This design was run with a modified .lib file in place of the original IHP SG13G2 PDK's. Gate delays, capacitances and power were changed (see the excerpt below), so these are not the results of the original IHP SG13G2. The PDK's .lef, .gds and wire RC files are unchanged.

`config.mk`:
```
export PLATFORM = ihp-sg13g2
export DESIGN_NAME = hazard_stall_unit
export DESIGN_NICKNAME = d
export VERILOG_FILES = /design/src/rtl/hazard_stall_unit.sv
export SDC_FILE = /design/constraint.sdc
export NUM_CORES = 1
export LEC_CHECK = 0
export BUFFER_PORTS_ARGS = -buffer_cell sg13g2_buf_4
export CORE_UTILIZATION = 58
export DETAILED_ROUTE_END_ITERATION = 12
export GPL_TIMING_DRIVEN = 0
export LIB_FILES = /design/modified/sg13g2_stdcell_typ_1p20V_25C.lib
export PLACE_DENSITY = 0.95
export SYNTH_ARGS = -nofsm -noshare
export SYNTH_HDL_FRONTEND = slang
export SYNTH_SLANG_ARGS = --single-unit
```
`constraint.sdc`:
```
create_clock -name clk -period 2.5 [get_ports clk]
set_clock_uncertainty 0.1 [all_clocks]
set_input_delay 0.5 -clock clk [delete_from_list [all_inputs] [get_ports clk]]
set_output_delay 0.5 -clock clk [all_outputs]
set_load 0.03 [all_outputs]
```
`src/rtl/hazard_stall_unit.sv`:
```
// Stall/flush controller for the 5-stage pipeline: load-use bubbles, branch/jump squashes,
// data-memory wait freezes with a sticky timeout, and a saturating stall-cycle counter.
module hazard_stall_unit #(
  parameter int unsigned MEM_TIMEOUT = 64,
  parameter int unsigned CNT_W       = 16
) (
  input  logic             clk,
  input  logic             rst,
  input  logic             MemRd_EX,
  input  logic [4:0]       Rd_EX,
  input  logic [4:0]       Ra_ID,
  input  logic [4:0]       Rb_ID,
  input  logic             UseRa_ID,
  input  logic             UseRb_ID,
  input  logic             MemWr_ID,
  input  logic             BrTaken_EX,
  input  logic             Jump_ID,
  input  logic             MemReq_M,
  input  logic             MemReady,
  output logic             PCWr,
  output logic             IF_ID_Wr,
  output logic             IF_ID_Flush,
  output logic             ID_EX_Flush,
  output logic             EX_M_Wr,
  output logic             M_WB_Wr,
  output logic [CNT_W-1:0] stall_cnt,
  output logic             mem_timeout
);

  localparam int unsigned WaitW = $clog2(MEM_TIMEOUT + 1);

  typedef enum logic [1:0] {StRun, StLuBubble, StMemWait, StErr} state_e;

  state_e             state_q, state_d;
  logic [WaitW-1:0]   wait_cnt_q, wait_cnt_d;
  logic [CNT_W-1:0]   stall_cnt_q, stall_cnt_d;
  logic               mem_timeout_q, mem_timeout_d;

  logic lu, freeze;
  logic pc_wr, if_id_wr, if_id_flush, id_ex_flush, ex_m_wr, m_wb_wr;

  // A store whose only match is its data operand (Rb) is served by store-data forwarding.
  assign lu = MemRd_EX & (Rd_EX != 5'd0) &
              ((UseRa_ID & (Ra_ID == Rd_EX)) | (UseRb_ID & (Rb_ID == Rd_EX) & ~MemWr_ID));
  assign freeze = MemReq_M & ~MemReady;

  always_comb begin
    state_d       = state_q;
    wait_cnt_d    = wait_cnt_q;
    mem_timeout_d = mem_timeout_q;
    pc_wr         = 1'b1;
    if_id_wr      = 1'b1;
    if_id_flush   = 1'b0;
    id_ex_flush   = 1'b0;
    ex_m_wr       = 1'b1;
    m_wb_wr       = 1'b1;

    if (rst) begin
      pc_wr         = 1'b0;
      if_id_wr      = 1'b0;
      ex_m_wr       = 1'b0;
      m_wb_wr       = 1'b0;
      if_id_flush   = 1'b1;
      id_ex_flush   = 1'b1;
      state_d       = StRun;
      wait_cnt_d    = '0;
      mem_timeout_d = 1'b0;
    end else if (state_q == StErr) begin
      pc_wr         = 1'b0;
      if_id_wr      = 1'b0;
      ex_m_wr       = 1'b0;
      m_wb_wr       = 1'b0;
      mem_timeout_d = 1'b1;
    end else if (freeze) begin
      pc_wr    = 1'b0;
      if_id_wr = 1'b0;
      ex_m_wr  = 1'b0;
      m_wb_wr  = 1'b0;
      if (state_q == StMemWait) begin
        if (wait_cnt_q == WaitW'(MEM_TIMEOUT)) begin
          state_d       = StErr;
          mem_timeout_d = 1'b1;
        end else begin
          wait_cnt_d = wait_cnt_q + 1'b1;
        end
      end else begin
        state_d    = StMemWait;
        wait_cnt_d = WaitW'(1);
      end
    end else begin
      state_d    = StRun;
      wait_cnt_d = '0;
      if (BrTaken_EX) begin
        if_id_flush = 1'b1;
        id_ex_flush = 1'b1;
      end else if (lu && (state_q != StLuBubble)) begin
        pc_wr       = 1'b0;
        if_id_wr    = 1'b0;
        id_ex_flush = 1'b1;
        state_d     = StLuBubble;
      end else if (Jump_ID) begin
        if_id_flush = 1'b1;
      end
    end
  end

  always_comb begin
    stall_cnt_d = stall_cnt_q;
    if (rst) begin
      stall_cnt_d = '0;
    end else if (!pc_wr && (stall_cnt_q != {CNT_W{1'b1}})) begin
      stall_cnt_d = stall_cnt_q + 1'b1;
    end
  end

  always_ff @(posedge clk) begin
    if (rst) begin
      state_q       <= StRun;
      wait_cnt_q    <= '0;
      stall_cnt_q   <= '0;
      mem_timeout_q <= 1'b0;
    end else begin
      state_q       <= state_d;
      wait_cnt_q    <= wait_cnt_d;
      stall_cnt_q   <= stall_cnt_d;
      mem_timeout_q <= mem_timeout_d;
    end
  end

  assign PCWr        = pc_wr;
  assign IF_ID_Wr    = if_id_wr;
  assign IF_ID_Flush = if_id_flush;
  assign ID_EX_Flush = id_ex_flush;
  assign EX_M_Wr     = ex_m_wr;
  assign M_WB_Wr     = m_wb_wr;
  assign stall_cnt   = stall_cnt_q;
  assign mem_timeout = mem_timeout_q;

endmodule

```
`ihp-sg13g2_excerpts/config.mk`:
```
# From ihp-sg13g2/config.mk (excerpt)
# A value set with ?= is a default, which the design's own settings replace.
export DONT_USE_CELLS += \
sg13g2_lgcp_1 \
sg13g2_sighold \
sg13g2_slgcp_1 \
sg13g2_dfrbp_2
export IO_PLACER_V ?= Metal2
export IO_PLACER_H ?= Metal3
export CORE_MARGIN ?= 17.5
export PLACE_DENSITY ?= 0.65
export MIN_ROUTING_LAYER    ?= Metal2
export MAX_ROUTING_LAYER    ?= Metal5
```
`ihp-sg13g2_excerpts/tech.lef`:
```
# From ihp-sg13g2/lef/sg13g2_tech.lef (excerpt)
LAYER Metal2
  TYPE ROUTING ;
  DIRECTION VERTICAL ;
  PITCH 0.48 ;
  WIDTH 0.20 ;
END Metal2
LAYER Metal3
  TYPE ROUTING ;
  DIRECTION HORIZONTAL ;
  PITCH 0.42 ;
  WIDTH 0.20 ;
END Metal3
LAYER Metal4
  TYPE ROUTING ;
  DIRECTION VERTICAL ;
  PITCH 0.48 ;
  WIDTH 0.20 ;
END Metal4
LAYER Metal5
  TYPE ROUTING ;
  DIRECTION HORIZONTAL ;
  PITCH 0.42 ;
  WIDTH 0.20 ;
END Metal5
# From ihp-sg13g2/lef/sg13g2_stdcell.lef (excerpt)
SITE CoreSite
  CLASS CORE ;
  SIZE 0.48 BY 3.78 ;
END CoreSite
```
`ihp-sg13g2_excerpts/setRC.tcl`:
```
# From ihp-sg13g2/setRC.tcl (excerpt)
# Resistance in kohm and capacitance in pF, per um of wire. Final timing uses extracted values instead.
set_layer_rc -layer Metal2 -resistance 2.53519E-03 -capacitance 1.69121E-04
set_layer_rc -layer Metal3 -resistance 1.54329E-03 -capacitance 1.82832E-04
set_layer_rc -layer Metal4 -resistance 6.31424E-04 -capacitance 1.66454E-04
set_layer_rc -layer Metal5 -resistance 6.84051E-04 -capacitance 8.57431E-05
set_wire_rc -signal -resistance 2.07259E-03 -capacitance 1.73072E-04
set_wire_rc -clock -resistance 2.48603E-03 -capacitance 1.44812E-04
```
`ihp-sg13g2_excerpts/modified/cells.lib`:
```
/* modified .lib (not the original values) */
/* Excerpt of the modified library that the flow read. Cells: for some kinds of gate, the type with
   the most instances after synthesis (run 1). Some cells of the worst setup path after layout (run
   1) are included. Some of that path's arcs have their delay table, with only the index points near
   the path's slews and loads. Of an arc's conditions, only those that set its delay on the path are
   kept. Further tables are examples, with their first few index points only. Everything else is
   left out. */
/* /design/modified/sg13g2_stdcell_typ_1p20V_25C.lib (modified) */
library (sg13g2_stdcell_typ_1p20V_25C) {
  delay_model : table_lookup;
  capacitive_load_unit (1,pf);
  leakage_power_unit : "1pW";
  time_unit : "1ns";
  voltage_unit : "1V";
  nom_voltage : 1.2;
  power_lut_template (POWER_7x7ds1) {
    variable_1 : input_transition_time;
    variable_2 : total_output_net_capacitance;
  }
  lu_table_template (TIMING_DELAY_7x7ds1) {
    variable_1 : input_net_transition;
    variable_2 : total_output_net_capacitance;
  }
  power_lut_template (passive_POWER_7x1ds1) {
    variable_1 : input_transition_time;
  }
  cell (sg13g2_a21oi_1) {
    area : 9.072;
    cell_leakage_power : 121.346;
    pin (Y) {
      direction : "output";
      function : "!((A1*A2)+B1)";
      internal_power () {
        related_pin : "B1";
        rise_power (POWER_7x7ds1) {
          index_1 ("0.0186, 0.0966, 0.174");
          index_2 ("0.001, 0.0234");
          values ( \
            "0.00220478, 0.00264468", \
            "0.00214634, 0.00240001", \
            "0.00229774, 0.00232475" \
          );
        }
      }
    }
    pin (A1) {
      direction : "input";
      capacitance : 0.00232072;
    }
    pin (A2) {
      direction : "input";
      capacitance : 0.00234811;
    }
    pin (B1) {
      direction : "input";
      capacitance : 0.00221628;
    }
  }
  cell (sg13g2_a22oi_1) {
    area : 10.8486;
    pin (Y) {
      direction : "output";
      function : "!((A1*A2)+(B1*B2))";
      timing () {
        related_pin : "A1";
        timing_sense : negative_unate;
        timing_type : combinational;
        when : "(A2 * B1)";
        cell_fall (TIMING_DELAY_7x7ds1) {
          index_1 ("0.0186, 0.0966, 0.174, 0.3294");
          index_2 ("0.001, 0.0234");
          values ( \
            "0.0347013, 0.108943", \
            "0.0593472, 0.141733", \
            "0.075244, 0.170913", \
            "0.0976279, 0.217477" \
          );
        }
      }
    }
    pin (A1) {
      direction : "input";
      capacitance : 0.00238978;
    }
    pin (A2) {
      direction : "input";
      capacitance : 0.00238368;
    }
    pin (B1) {
      direction : "input";
      capacitance : 0.00233916;
    }
    pin (B2) {
      direction : "input";
      capacitance : 0.00232185;
    }
  }
  cell (sg13g2_and4_1) {
    area : 14.5152;
    cell_leakage_power : 126.084;
    pin (X) {
      direction : "output";
      function : "(A*B*C*D)";
      timing () {
        related_pin : "A";
        timing_sense : positive_unate;
        timing_type : combinational;
        cell_rise (TIMING_DELAY_7x7ds1) {
          index_1 ("0.0186, 0.0966, 0.174");
          index_2 ("0.001, 0.0234");
          values ( \
            "0.0864751, 0.149454", \
            "0.109334, 0.172834", \
            "0.128003, 0.1922" \
          );
        }
      }
    }
    pin (A) {
      direction : "input";
      capacitance : 0.00241717;
    }
    pin (B) {
      direction : "input";
      capacitance : 0.00254571;
    }
    pin (C) {
      direction : "input";
      capacitance : 0.00254101;
    }
    pin (D) {
      direction : "input";
      capacitance : 0.00254913;
    }
  }
  cell (sg13g2_buf_1) {
    area : 7.2576;
    cell_leakage_power : 107.007;
    pin (X) {
      direction : "output";
      function : "A";
      timing () {
        related_pin : "A";
        timing_sense : positive_unate;
        timing_type : combinational;
        cell_fall (TIMING_DELAY_7x7ds1) {
          index_1 ("0.0186, 0.0966, 0.174");
          index_2 ("0.001, 0.0234, 0.039");
          values ( \
            "0.0595491, 0.121917, 0.161335", \
            "0.0965939, 0.160614, 0.200106", \
            "0.119126, 0.184714, 0.22433" \
          );
        }
      }
    }
    pin (A) {
      direction : "input";
      capacitance : 0.00217285;
    }
  }
  cell (sg13g2_dfrbpq_1) {
    area : 48.9888;
    cell_leakage_power : 648.355;
    pin (Q) {
      direction : "output";
      function : "IQ";
      timing () {
        related_pin : "CLK";
        timing_sense : non_unate;
        timing_type : rising_edge;
        cell_rise (TIMING_DELAY_7x7ds1) {
          index_1 ("0.0186, 0.0966");
          index_2 ("0.001, 0.0234, 0.039");
          values ( \
            "0.123486, 0.175029, 0.209249", \
            "0.153168, 0.205165, 0.239476" \
          );
        }
      }
    }
    pin (CLK) {
      direction : "input";
      capacitance : 0.00276968;
      internal_power () {
        rise_power (passive_POWER_7x1ds1) {
          index_1 ("0.0186, 0.0966");
          values ( \
            "0.00961072, 0.00927463" \
          );
        }
      }
    }
    pin (D) {
      direction : "input";
      capacitance : 0.00141962;
    }
    pin (RESET_B) {
      direction : "input";
      capacitance : 0.00508666;
    }
    ff (IQ,IQN) {
      clear : "RESET_B'";
      clocked_on : "CLK";
      next_state : "D";
    }
  }
  cell (sg13g2_inv_1) {
    area : 5.4432;
    cell_leakage_power : 55.4428;
    pin (Y) {
      direction : "output";
      function : "!(A)";
      timing () {
        related_pin : "A";
        timing_sense : negative_unate;
        timing_type : combinational;
        cell_rise (TIMING_DELAY_7x7ds1) {
          index_1 ("0.0186, 0.0966, 0.174");
          index_2 ("0.001, 0.0234");
          values ( \
            "0.0207703, 0.0857459", \
            "0.0402317, 0.128653", \
            "0.0499539, 0.16264" \
          );
        }
      }
    }
    pin (A) {
      direction : "input";
      capacitance : 0.00229396;
    }
  }
  cell (sg13g2_mux2_1) {
    area : 18.144;
    cell_leakage_power : 256.193;
    pin (X) {
      direction : "output";
      function : "(!S*A0)+(S*A1)";
      timing () {
        related_pin : "A0";
        timing_sense : positive_unate;
        timing_type : combinational;
        cell_rise (TIMING_DELAY_7x7ds1) {
          index_1 ("0.0186, 0.0966");
          index_2 ("0.001, 0.0234");
          values ( \
            "0.0482127, 0.0913093", \
            "0.0698852, 0.113185" \
          );
        }
      }
    }
    pin (A0) {
      direction : "input";
      capacitance : 0.002002;
    }
    pin (A1) {
      direction : "input";
      capacitance : 0.00207692;
    }
    pin (S) {
      direction : "input";
      capacitance : 0.00363622;
    }
  }
  cell (sg13g2_nand3_1) {
    area : 9.072;
    cell_leakage_power : 109.853;
    pin (Y) {
      direction : "output";
      function : "!(A*B*C)";
      timing () {
        related_pin : "A";
        timing_sense : negative_unate;
        timing_type : combinational;
        cell_rise (TIMING_DELAY_7x7ds1) {
          index_1 ("0.0186, 0.0966");
          index_2 ("0.001, 0.0234");
          values ( \
            "0.0166521, 0.0581017", \
            "0.0320412, 0.0860392" \
          );
        }
      }
    }
    pin (A) {
      direction : "input";
      capacitance : 0.00233261;
    }
    pin (B) {
      direction : "input";
      capacitance : 0.00243769;
    }
    pin (C) {
      direction : "input";
      capacitance : 0.00241313;
    }
  }
  cell (sg13g2_nor2_1) {
    area : 7.2576;
    cell_leakage_power : 53.9003;
    pin (Y) {
      direction : "output";
      function : "!(A+B)";
      timing () {
        related_pin : "B";
        timing_sense : negative_unate;
        timing_type : combinational;
        cell_fall (TIMING_DELAY_7x7ds1) {
          index_1 ("0.174, 0.3294, 0.6408");
          index_2 ("0.001, 0.0234, 0.039");
          values ( \
            "0.0507255, 0.143366, 0.184315", \
            "0.0640484, 0.19117, 0.243945", \
            "0.081211, 0.26113, 0.333011" \
          );
        }
      }
    }
    pin (A) {
      direction : "input";
      capacitance : 0.0022501;
    }
    pin (B) {
      direction : "input";
      capacitance : 0.0021601;
    }
  }
  cell (sg13g2_o21ai_1) {
    area : 9.072;
    cell_leakage_power : 129.173;
    pin (Y) {
      direction : "output";
      function : "!((A1+A2)*B1)";
      timing () {
        related_pin : "A1";
        timing_sense : negative_unate;
        timing_type : combinational;
        cell_rise (TIMING_DELAY_7x7ds1) {
          index_1 ("0.0186, 0.0966");
          index_2 ("0.001, 0.0234, 0.039");
          values ( \
            "0.0487943, 0.163248, 0.241618", \
            "0.0696043, 0.186903, 0.265481" \
          );
        }
      }
    }
    pin (A1) {
      direction : "input";
      capacitance : 0.00252866;
    }
    pin (A2) {
      direction : "input";
      capacitance : 0.00250545;
    }
    pin (B1) {
      direction : "input";
      capacitance : 0.00240722;
    }
  }
  cell (sg13g2_or4_1) {
    area : 14.5152;
    cell_leakage_power : 145.208;
    pin (X) {
      direction : "output";
      function : "(A+B+C+D)";
      timing () {
        related_pin : "A";
        timing_sense : positive_unate;
        timing_type : combinational;
        cell_rise (TIMING_DELAY_7x7ds1) {
          index_1 ("0.0186, 0.0966, 0.174");
          index_2 ("0.001, 0.0234, 0.039");
          values ( \
            "0.049987, 0.101521, 0.134218", \
            "0.0818662, 0.133287, 0.165995", \
            "0.103895, 0.15623, 0.188819" \
          );
        }
      }
    }
    pin (A) {
      direction : "input";
      capacitance : 0.00253609;
    }
    pin (B) {
      direction : "input";
      capacitance : 0.00244721;
    }
    pin (C) {
      direction : "input";
      capacitance : 0.0024151;
    }
    pin (D) {
      direction : "input";
      capacitance : 0.00233464;
    }
  }
  cell (sg13g2_tiehi) {
    area : 7.2576;
    cell_leakage_power : 73.1633;
    pin (L_HI) {
      direction : "output";
      function : "1";
    }
  }
  cell (sg13g2_xor2_1) {
    area : 14.5152;
    cell_leakage_power : 223.629;
    pin (X) {
      direction : "output";
      function : "(A^B)";
      timing () {
        related_pin : "A";
        timing_sense : positive_unate;
        timing_type : combinational;
        when : "!B";
        cell_fall (TIMING_DELAY_7x7ds1) {
          index_1 ("0.0186, 0.0966");
          index_2 ("0.001, 0.0234, 0.039");
          values ( \
            "0.0596067, 0.101449, 0.125531", \
            "0.0792758, 0.121808, 0.146009" \
          );
        }
      }
      internal_power () {
        related_pin : "B";
        rise_power (POWER_7x7ds1) {
          index_1 ("0.0186, 0.0966");
          index_2 ("0.001, 0.0234");
          values ( \
            "0.00653096, 0.00614614", \
            "0.00589048, 0.00583946" \
          );
        }
      }
    }
    pin (A) {
      direction : "input";
      capacitance : 0.00620489;
    }
    pin (B) {
      direction : "input";
      capacitance : 0.00554646;
    }
  }
}
```
# results with the modified .lib
Yosys cells after proc, flatten, opt, wreduce, memory -nomap -nowiden
Index checks and enable logic that the tools add are counted.
W data, S select, Z words.
{ "word_totals": {"latch_bits": 0, "reg_bits": 26, "mem_count": 0, "rom_bits": 0, "in_bits": 25, "ram_bits": 0} }
{ "classes": {"mux": 31, "n_eq_ne": 9, "magnitude_cmp": 0, "addsub": 2, "n_mul": 0, "div": 0, "shifts": 0, "n_reduce_logical": 10, "bitwise": 10} }
{ "ops": {"columns": ["op", "count"], "rows": [
  ["$mux W1", 25],
  ["$mux W7", 3],
  ["$add A16 B1 Y16 const B", 1],
  ["$ne A16 B16 Y1 const B", 1],
  ["$eq A5 B5 Y1", 2],
  ["$add A7 B1 Y7 const B", 1],
  ["$eq A7 B7 Y1 const B", 1],
  ["$and A1 B1 Y1", 6],
  ["$mux W2", 3],
  ["$reduce_bool A2 Y1", 3],
  ["$reduce_bool A5 Y1", 1],
  ["$eq A2 B2 Y1 const B", 2],
  ["$reduce_and A2 Y1", 2],
  ["$ne A3 B2 Y1 const B", 1],
  ["$ne A3 B3 Y1 const B", 1],
  ["$not A1 Y1", 3],
  ["$reduce_and A3 Y1", 1],
  ["$logic_and A1 B1 Y1", 2],
  ["$ne A2 B1 Y1 const B", 1],
  ["$logic_not A1 Y1", 1],
  ["$or A1 B1 Y1", 1]
]} }

Longest topological paths before layout
Gate-level depths: netlist (run 1).
{ "logic_depth": {"word_depth": 13, "mapped_depth": 8} }

Worst setup path after synthesis (run 1)
No wires, ideal clock.
{ "synth_timing": {"path_kind": "in2out", "start": "in Rd_EX[4]", "end": "out PCWr", "stages": 6, "arrival_ns": 1.202, "setup_slack_ns": 0.698, "path_buffers": 1, "path_cell_list": "xor2_1 > nor4_2 > a22oi_1 > nor2_1 > nor2_1 > buf_1"} }
{ "synth_between": {"elab_chain_len": 11, "elab_cells_between_ends": 15} }
{ "synth_rtl": {"columns": ["element", "line", "text"], "rows": [
  ["from (decl)", "10", "input logic [4:0] Rd_EX,"],
  ["$eq A5 B5 Y1", "44", "((UseRa_ID & (Ra_ID == Rd_EX)) | (UseRb_ID & (Rb_ID == Rd_EX) & ~MemWr_ID));"],
  ["$and A1 B1 Y1 (2 in series)", "44", null],
  ["$or A1 B1 Y1", "44", null],
  ["$and A1 B1 Y1 (*)", "43", "assign lu = MemRd_EX & (Rd_EX != 5'd0) &"],
  ["$logic_and A1 B1 Y1 (*)", "96", "end else if (lu && (state_q != StLuBubble)) begin"],
  ["$mux W1 (*) (5 in series)", null, null],
  ["to (decl)", "20", "output logic PCWr,"]
]} }
Mark *: on every way between the ends. The rest lies on a longest branch, timed or not.

Final worst setup path (run 1)
{ "layout_timing": {"start": "in Rd_EX[1]", "end": "out PCWr"} }
{ "layout_between": {"elab_chain_len": 11, "elab_cells_between_ends": 15} }
{ "layout_rtl": {"columns": ["element", "line", "text"], "rows": [
  ["$eq A5 B5 Y1", "44", null],
  ["$and A1 B1 Y1 (2 in series)", "44", null],
  ["$or A1 B1 Y1", "44", null],
  ["$and A1 B1 Y1 (*)", "43", null],
  ["$logic_and A1 B1 Y1 (*)", "96", null],
  ["$mux W1 (*)", "96", null],
  ["$mux W1 (*)", "93", "if (BrTaken_EX) begin"],
  ["$mux W1 (*)", "74", "end else if (freeze) begin"],
  ["$mux W1 (*)", "68", "end else if (state_q == StErr) begin"],
  ["$mux W1 (*)", "58", "if (rst) begin"]
]} }
Marked as above.

Cells and area after synthesis (run 1), for the excerpt's cell types
{ "synth_cell_usage": {"columns": ["cell_type", "count", "area_um2"], "rows": [
  ["dfrbpq_1", 26, 1273.7],
  ["nor2_1", 23, 166.9],
  ["a21oi_1", 21, 190.5],
  ["nand3_1", 14, 127.0],
  ["inv_1", 14, 76.2],
  ["xor2_1", 12, 174.2],
  ["o21ai_1", 9, 81.6],
  ["mux2_1", 8, 145.2],
  ["and4_1", 5, 72.6],
  ["buf_1", 5, 36.3],
  ["a22oi_1", 2, 21.7],
  ["or4_1", 1, 14.5],
  ["tiehi", 1, 7.3],
  ["other types (15)", 62, 651.4],
  ["total", 203, 3039.0]
]} }

Cell delays on the worst setup path of the routed design (run 1)
Extracted parasitics: loads include the wires, and delays are computed at the effective capacitance, not at the whole load.
{ "layout_launch": {"path_kind": "in2out", "port_arrival_ns": 0.5000} }
{ "layout_path_arcs": {"columns": ["cell_type", "pins", "edges", "input_wire_delay_ns", "in_slew_ns", "load_pF", "arc_delay_ns", "t_out_ns"], "rows": [
  ["buf_4", "A -> X", "fall -> fall", 0.0001, 0.0002, 0.0178, 0.0736, 0.5737],
  ["xor2_1", "A -> X", "fall -> fall", 0.0001, 0.0307, 0.0056, 0.0713, 0.6452],
  ["nor4_2", "A -> Y", "fall -> rise", 0.0000, 0.0362, 0.0080, 0.1476, 0.7928],
  ["a22oi_1", "A1 -> Y", "rise -> fall", 0.0001, 0.1180, 0.0127, 0.1087, 0.9016],
  ["nor2_1", "A -> Y", "fall -> rise", 0.0001, 0.0836, 0.0217, 0.1753, 1.0769],
  ["nor2_1", "B -> Y", "rise -> fall", 0.0003, 0.1845, 0.0083, 0.0825, 1.1597],
  ["buf_1", "A -> X", "fall -> fall", 0.0001, 0.0571, 0.0044, 0.0876, 1.2474],
  ["buf_4", "A -> X", "fall -> fall", 0.0000, 0.0280, 0.0326, 0.1002, 1.3476]
]} }
{ "layout_capture": {"arrival_ns": 1.3480, "required_time_ns": 1.9000, "setup_slack_ns": 0.5520} }

# results with the modified .lib
==> flow_summary.toml, run 1 <==
[synth]
ys_types = 28
yosys_register_bits = 26
synth-main-ff-cell = "dfrbpq_1"
netlist_instances = 203
synthesis.area_um2 = 3040
avgSynthCellArea_um2 = 15.0
ys_warn_count = 1
ys_seq_area_share_pct = 41.9

[timing]
drv_fanout = 0
rsz0062_at_grt = "no"
maxSlewViolCount = 0
final-hold-violation-count = 0
fin_crit_sh_pct = 77.9
tightestPinTransition_ns = 0.184
maxSlewHeadroom_pct = 92.6
finalSetupViolations = 0
post-route-min-period_ns = 1.95
setup_ws_ns = 0.552
fmax_mhz = 513
finalSetupTns_ns = 0

[power_and_ir_drop]
power_frac_comb_pct = 11.4
pwr-share-seq_pct = 63.8
peakVddDrop_v = 0.00289
power_switching_mw = 0.133
p_sw_share_pct = 17.3
p_leak_nw = 90.4
power.internal_mw = 0.637
p_per_area_nw_per_um2 = 192
fin_total_pwr_mw = 0.770
clkPwrFrac_pct = 24.7

[worst_setup_path]
crit_start = "Rd_EX[1]"
cp_cell_sequence = "buf_4, xor2_1, nor4_2, a22oi_1, nor2_1, nor2_1, buf_1, buf_4"
crit_path_top_delay_cell = "nor2_1"
cp_num_cells = 8
setup.worst_path.end_class = "output pin"
crit_buf_inv = 3
required_ns = 1.90
reg2reg_depth = 9
critical_path_class = "in -> out"
critPathTopFamily = "simple AND/OR/NAND/NOR gates"
timing.critical_path.to = "PCWr"
arrival_ns = 1.35
cp-start-kind = "input port"
rr_startpoint = "state_q[1]$_SDFFE_PP0P_"
critPathMaxStageDelay_ns = 0.18
crit_path_max_fanout = 4
timing.rr.end = "stall_cnt[10]$_SDFFE_PP0P_"
ff2ff_setup_slack_ns = 1.24

[floorplan]
fp-row-count = 18
die_x_um = 107
die_h_um = 107
start_util_pct = 62.0
pin_count = 48
taps = 0
core_area_um2 = 4900
die_area_um2 = 11500

[grt]
grtUsageTotal_pct = 8.40
overflow = 0
antenna_found_initial = 0
grt_pass1_wl_mm = 10.4
grt_max_degree = 9
grt_pass1_vias = 1645

[place]
io_buffers = 47
dp_slack_ns = 0.571
place.gp.congestion = 0.475
dp_hpwl_mm = 5.28

[routing]
dr_total_vias = 1644
wire_per_inst_um = 22.8
drtAntennaViolNets = 0
metal4_length_um = 276
wirelength_mm = 6.53
route.detailed.drc = 0
wl_metal3_mm = 2.55
drtIter0Drc = 126
firstDrtPassIters = 4
metal2_length_mm = 3.70
viasPerCell = 5.75
highest_layer = "Metal4"

[clock_network]
cts_tree = "built"
clkTransAtPathRegs_ns = 0.05
clock_path_buffers = 2
clock_latency_ns = 0.23
hold_buffers = 0
htree_num_levels = 2
cts_setup_buffers = 0
ctsResizeCount = 0
cts_buffers = 5
cts_sinks = 26
clockRootBuffer = "buf_4"

[final_layout]
area_delta_synth_final_pct = 32.4
drive_above_1_share_pct = 20.3
num_antenna_cells = 0
fin_nets = 311

[worst_hold_path]
hold_path_class = "reg -> reg"

[run_status]
outcome = "finished clean"

[job]
maxCapViolCount = 0
kinds of logic (layout without fill, tap and decap cells):
group | after synthesis | in the layout | share of synthesized area [%]
simple gates | 94 | 94 | 28.8
compound gates | 39 | 39 | 12.7
flops | 26 | 26 | 41.9
buf+inv | 21 | 79 | 4.96
xor+xnor | 14 | 14 | 6.69
mux | 8 | 8 | 4.78
other cells | 1 | 26 | 0.239
through the flow:
stage                     cell area [µm²]  std cells  hold WS (ns)  util [%]
after floorplan                      3220        228         0.111         -
after global placement               3900        275         0.124      79.7
after detailed placement             3930        279         0.128      80.3
after CTS                            4020        286         0.140      82.1
after global routing                 4020        286         0.151      82.1
final                                4020        286         0.138      82.1
state kept, by name, indices dropped and copies added (netlist names):
register	flops
stall_cnt	16
wait_cnt_q	7
mem_timeout	1
state_q	2
power by group through the flow:
stage	registers [mW]	logic, mW	clock network, mW
detailed placement	0.500	0.0864	0
finish	0.492	0.0881	0.191
floorplan	0.500	0.0383	0
global placement	0.499	0.0814	0
global route	0.491	0.0949	0.211
CTS	0.491	0.0870	0.195
cells in the final DEF, fill, tap and decap left out, types with 12 or more instances in the layout:
master and n:
nand3_1 14, tiehi 26, xor2_1 12, buf_4 53
inv_1 14, a21oi_1 21, nor2_1 23, nand2_1 13
dfrbpq_1 26
worst reg2reg max path, stage delays in order, from the launching register on:
cell and delay [ns]:
dfrbpq_1 0.16, inv_1 0.07, nand2_1 0.05, nand4_1 0.12
o21ai_1 0.08, buf_4 0.14, buf_8 0.09, buf_1 0.17
nand4_1 0.11, mux2_1 0.09
Yosys cell counts, types with 2 or more instances:
cell | n | share of area, %
a21oi_1 | 21 | 6.3
xnor2_1 | 2 | 0.96
dfrbpq_1 | 26 | 42
mux2_1 | 8 | 4.8
nor2b_1 | 9 | 2.7
nand2b_1 | 8 | 2.4
nor3_1 | 2 | 0.60
and4_1 | 5 | 2.4
nand3_1 | 14 | 4.2
nor2_1 | 23 | 5.5
nand2_1 | 13 | 3.1
and2_1 | 5 | 1.5
inv_1 | 14 | 2.5
o21ai_1 | 9 | 2.7
buf_1 | 5 | 1.2
nand4_1 | 4 | 1.4
a22oi_1 | 2 | 0.71
xor2_1 | 12 | 5.7
a21o_1 | 6 | 2.5
and3_1 | 5 | 2.1
nor4_1 | 2 | 0.72
nor4_2 | 2 | 1.4
final cells by class:
type	instances	area, µm²
tie	26	189
clock buffer	7	90.7
multi-input combinational	155	1610
fill	203	876
buffer	7	74.4
sequential	26	1270
timing repair buffer	51	711
inverter	14	76.2
worst min path at each step:
stage,slack (ns),to,cells past startpoint,from
finish,0.14,wait_cnt_q[2]$_SDFFE_PP0P_,2,wait_cnt_q[2]$_SDFFE_PP0P_
global route,0.15,wait_cnt_q[2]$_SDFFE_PP0P_,2,wait_cnt_q[2]$_SDFFE_PP0P_
CTS,0.14,wait_cnt_q[2]$_SDFFE_PP0P_,2,wait_cnt_q[2]$_SDFFE_PP0P_
detailed placement,0.13,wait_cnt_q[2]$_SDFFE_PP0P_,2,wait_cnt_q[2]$_SDFFE_PP0P_
global placement,0.12,mem_timeout$_SDFFE_PP0P_,2,mem_timeout$_SDFFE_PP0P_
floorplan,0.11,wait_cnt_q[2]$_SDFFE_PP0P_,2,wait_cnt_q[2]$_SDFFE_PP0P_
metal layers:
layer	up-vias	GRT usage, %
Metal5	-	0
Metal4	0	0.170
Metal3	40	11.1
Metal2	748	23.9
Metal1	856	-
(Power assumes the default switching activity.)
==> run 2: changes to the inputs <==
Settings changed: CORE_UTILIZATION 58 to 49, PLACE_DENSITY 0.95 to 0.87.
Clock period 2.5 ns to 1.63 ns, I/O delays scaled along.
# results with the modified .lib
==> flow_summary.toml, run 2 (same netlist as run 1, synthesis figures left out) <==
[floorplan]
die_area_um2 = 12900
die_h_um = 114
die_x_um = 114
taps = 0
start_util_pct = 51.4
fp-row-count = 20
core_area_um2 = 5910
pin_count = 48

[routing]
firstDrtPassIters = 4
wire_per_inst_um = 21.4
wl_metal3_mm = 2.18
metal2_length_mm = 3.70
drtIter0Drc = 71
drtAntennaViolNets = 0
metal4_length_um = 246
viasPerCell = 5.44
dr_total_vias = 1555
wirelength_mm = 6.12
route.detailed.drc = 0

[timing]
post-route-min-period_ns = 1.54
rsz0062_at_grt = "no"
finalSetupTns_ns = 0
finalSetupViolations = 0
fmax_mhz = 651
maxSlewViolCount = 0
final-hold-violation-count = 0
fin_crit_sh_pct = 94.2
tightestPinTransition_ns = 0.179
setup_ws_ns = 0.0940
drv_fanout = 0
maxSlewHeadroom_pct = 92.9

[worst_setup_path]
setup.worst_path.end_class = "output pin"
arrival_ns = 1.11
critPathMaxStageDelay_ns = 0.15
cp-start-kind = "input port"
required_ns = 1.20
crit_buf_inv = 3
critical_path_class = "in -> out"
crit_path_max_fanout = 4
critPathTopFamily = "simple AND/OR/NAND/NOR gates"
cp_cell_sequence = "buf_4, xor2_1, nor4_2, a22oi_1, nor2_1, nor2_1, buf_1, buf_4"
crit_path_top_delay_cell = "nor2_1"

[place]
dp_slack_ns = 0.0803
dpl_cell_area_um2 = 3930
numPlacedInstances = 279
io_buffers = 47
dp_hpwl_mm = 5.09
place.gp.congestion = 0.490

[final_layout]
register_area_um2 = 1270
finalInstanceArea_um2 = 4020
layout_common_cells = "53 x buf_4, 26 x dfrbpq_1, 26 x tiehi"
num-fill-cells = 293
final_common_cell = "buf_4"
final_util_pct = 68.0
drive_above_1_share_pct = 20.3
num_antenna_cells = 0
area_delta_synth_final_pct = 32.4
fin_nets = 311
largest_register_ffs = 16
layoutNonFillerInstCount = 286
multi_input_area_um2 = 1610

[grt]
grt_pass1_vias = 1498
grt_max_degree = 9
antenna_found_initial = 0
overflow = 0
grt_pass1_wl_mm = 9.53
grtUsageTotal_pct = 6.76

[power_and_ir_drop]
p_leak_nw = 169
peakVddDrop_v = 0.00288
power_switching_mw = 0.199
power.internal_mw = 0.977
pwr-share-seq_pct = 64.1
p_per_area_nw_per_um2 = 292
power_frac_comb_pct = 11.2
clkPwrFrac_pct = 24.7
p_sw_share_pct = 16.9

[clock_network]
cts_sinks = 26
hold_buffers = 0
htree_num_levels = 2
cts_buffers = 5
ctsResizeCount = 0
cts_tree = "built"
clock_path_buffers = 2
clock_latency_ns = 0.22
cts_setup_buffers = 0
clockRootBuffer = "buf_4"
clkTransAtPathRegs_ns = 0.05

[worst_hold_path]
hold_path_class = "reg -> reg"

[run_status]
outcome = "finished clean"

[job]
maxCapViolCount = 0
==> run 2: cell counts in the layout (fill, tap and decap cells not counted) <==
No cell type changed its count.
==> run 2: final timing paths <==
kind	start	to	slack, ns	cells past startpoint
min	mem_timeout$_SDFFE_PP0P_	mem_timeout$_SDFFE_PP0P_	0.13	2
max	Rd_EX[1]	PCWr	0.09	8
min reg2reg	mem_timeout$_SDFFE_PP0P_	mem_timeout$_SDFFE_PP0P_	0.13	2
max reg2reg	state_q[1]$_SDFFE_PP0P_	stall_cnt[10]$_SDFFE_PP0P_	0.44	9
==> run 2: routing by layer <==
metal	global-route usage (%)	vias to the layer above	share of wire, %
Metal5	0	-	0
Metal1	-	858	-
Metal2	19.7	659	60
Metal3	8.68	38	36
Metal4	0	0	4.0
==> run 2: power groups by stage <==
stage	sequential, mW	combinational, mW	clock (mW)
after floorplan	0.767	0.0587	0
after CTS	0.754	0.132	0.300
after global routing	0.753	0.143	0.323
after global placement	0.766	0.125	0
after detailed placement	0.766	0.131	0
final	0.754	0.131	0.290
==> run 2: final cells by class <==
type	instances	area share (%)
Multi-Input combinational cell	155	40.0
Sequential cell	26	31.7
Timing Repair Buffer	51	17.7
Tie cell	26	4.69
Clock buffer	7	2.26
Inverter	14	1.89
Buffer	7	1.85
==> run 2: through the flow <==
stage          hold slack [ns]  total power, mW
6_report                 0.133             1.18
5_1_grt                  0.153             1.22
4_1_cts                  0.140             1.19
3_5_place_dp             0.127            0.897
3_3_place_gp             0.122            0.891
2_1_floorplan            0.111            0.826
==> run 2: tightest hold or removal path: cells and delay by family (launching register included) <==
| family | cells | cell delay, ns |
|---|---|---|
| DFF | 1 | 0.14 |
| AOI/OAI and AO/OA | 1 | 0.04 |
| buffers and inverters | 1 | 0.03 |
==> run 3: changes to the inputs <==
Settings changed: CTS_BUF_LIST set to sg13g2_buf_16.
# results with the modified .lib
==> flow_summary.toml, run 3 (same netlist as run 1, synthesis figures left out) <==
[run_status]
outcome = "finished clean"

[worst_setup_path]
timing.critical_path.to = "PCWr"
setup.worst_path.end_class = "output pin"
cp_cell_sequence = "buf_4, xor2_1, nor4_2, a22oi_1, nor2_1, nor2_1, buf_1, buf_4"
ff2ff_setup_slack_ns = 0.42
crit_start = "Rd_EX[1]"
crit_path_max_fanout = 4
required_ns = 1.20
rr_startpoint = "state_q[1]$_SDFFE_PP0P_"
arrival_ns = 1.11
crit_path_top_delay_cell = "nor2_1"
critical_path_class = "in -> out"
critPathMaxStageDelay_ns = 0.15
timing.rr.end = "stall_cnt[10]$_SDFFE_PP0P_"
reg2reg_depth = 9
cp-start-kind = "input port"

[power_and_ir_drop]
peakVddDrop_v = 0.00191
p_leak_nw = 165
p_per_area_nw_per_um2 = 380

[final_layout]
layout_common_cells = "48 x buf_4, 26 x dfrbpq_1, 26 x tiehi"
drive_above_1_share_pct = 19.6
area_delta_synth_final_pct = 37.2
largest_register_ffs = 16
final_common_cell = "buf_4"
num_antenna_cells = 0
fin_nets = 311

[routing]
wire_per_inst_um = 22.0
viasPerCell = 5.54
firstDrtPassIters = 4
metal4_length_um = 118
wirelength_mm = 6.29
metal2_length_mm = 3.95
wl_metal3_mm = 2.22
drtIter0Drc = 93
route.detailed.drc = 0
dr_total_vias = 1585
drtAntennaViolNets = 0

[timing]
final-hold-violation-count = 0
fmax_mhz = 650
maxSlewViolCount = 0
finalSetupViolations = 0
rsz0062_at_grt = "no"
maxSlewHeadroom_pct = 91.0
hold_ws_ns = 0.133
finalSetupTns_ns = 0
drv_fanout = 0
tightestPinTransition_ns = 0.226
post-route-min-period_ns = 1.54
fin_crit_sh_pct = 94.3

[floorplan]
start_util_pct = 51.4
core_area_um2 = 5910
fp-row-count = 20
pin_count = 48
taps = 0
die_x_um = 114
die_area_um2 = 12900
die_h_um = 114

[clock_network]
clockRootBuffer = "buf_16"
clkTransAtPathRegs_ns = 0.02
ctsResizeCount = 0
cts_setup_buffers = 0
clock_latency_ns = 0.15
clock_path_buffers = 2
cts_sinks = 26
cts_buffers = 5
hold_buffers = 0
htree_num_levels = 2
cts_tree = "built"

[grt]
antenna_found_initial = 0
grt_pass1_vias = 1527
grt_max_degree = 9
grt_pass1_wl_mm = 9.86
grtUsageTotal_pct = 6.95
overflow = 0

[place]
io_buffers = 47
place.gp.congestion = 0.490
dp_hpwl_mm = 5.09

[worst_hold_path]
min_from = "mem_timeout$_SDFFE_PP0P_"
hold_path_class = "reg -> reg"

[job]
maxCapViolCount = 0
## run 3: cell types whose count changed in the layout (fill, tap and decap cells not counted)
cell    change
buf_2       -2
buf_16      +5
inv_1       +2
buf_4       -5
## run 3: metrics by stage
stage / power [mW] / setup slack, ns / area [µm²] / util (%) / cells
2_1_floorplan: 0.826 / 0.176 / 3220 / - / 228
3_3_place_gp: 0.891 / 0.100 / 3900 / 66.0 / 275
3_5_place_dp: 0.897 / 0.0803 / 3930 / 66.5 / 279
4_1_cts: 1.59 / 0.0860 / 4170 / 70.5 / 286
5_1_grt: 1.63 / 0.0105 / 4170 / 70.5 / 286
6_report: 1.59 / 0.0922 / 4170 / 70.5 / 286
## run 3: worst min path at each step
stage / to / cells after the start
2_1_floorplan: wait_cnt_q[2]$_SDFFE_PP0P_ / 2
3_3_place_gp: wait_cnt_q[2]$_SDFFE_PP0P_ / 2
3_5_place_dp: mem_timeout$_SDFFE_PP0P_ / 2
4_1_cts: mem_timeout$_SDFFE_PP0P_ / 2
5_1_grt: wait_cnt_q[2]$_SDFFE_PP0P_ / 2
6_report: mem_timeout$_SDFFE_PP0P_ / 2
## run 3: layout make-up
type,count,area (µm²)
plain buffers,7,74.4
clock buffers,5,227
clock inverters,2,10.9
fillers,275,1750
inverters,14,76.2
multi-input cells,155,1610
flip-flops and latches,26,1270
tie cells,26,189
repair buffers,51,711
## run 3: power breakdown
| group | switching, mW | internal [mW] |
|---|---|---|
| sequential | 0.00313 | 0.757 |
| clock | 0.181 | 0.513 |
| combinational | 0.0619 | 0.0705 |
| total | 0.246 | 1.34 |
## run 3: layer usage
| layer | track usage [%] | part of all wire (%) | vias to the layer above |
|---|---|---|---|
| Metal1 | - | - | 857 |
| Metal2 | 20.4 | 63 | 695 |
| Metal3 | 8.79 | 35 | 31 |
| Metal4 | 0 | 1.9 | 2 |
| Metal5 | 0 | 0.064 | - |
## run 3: worst max-delay path: cells and delay by family
kind | cells | cell delay (ns)
buf+inv | 3 | 0.26
xor+xnor | 1 | 0.07
compound gates | 1 | 0.11
simple gates | 3 | 0.34
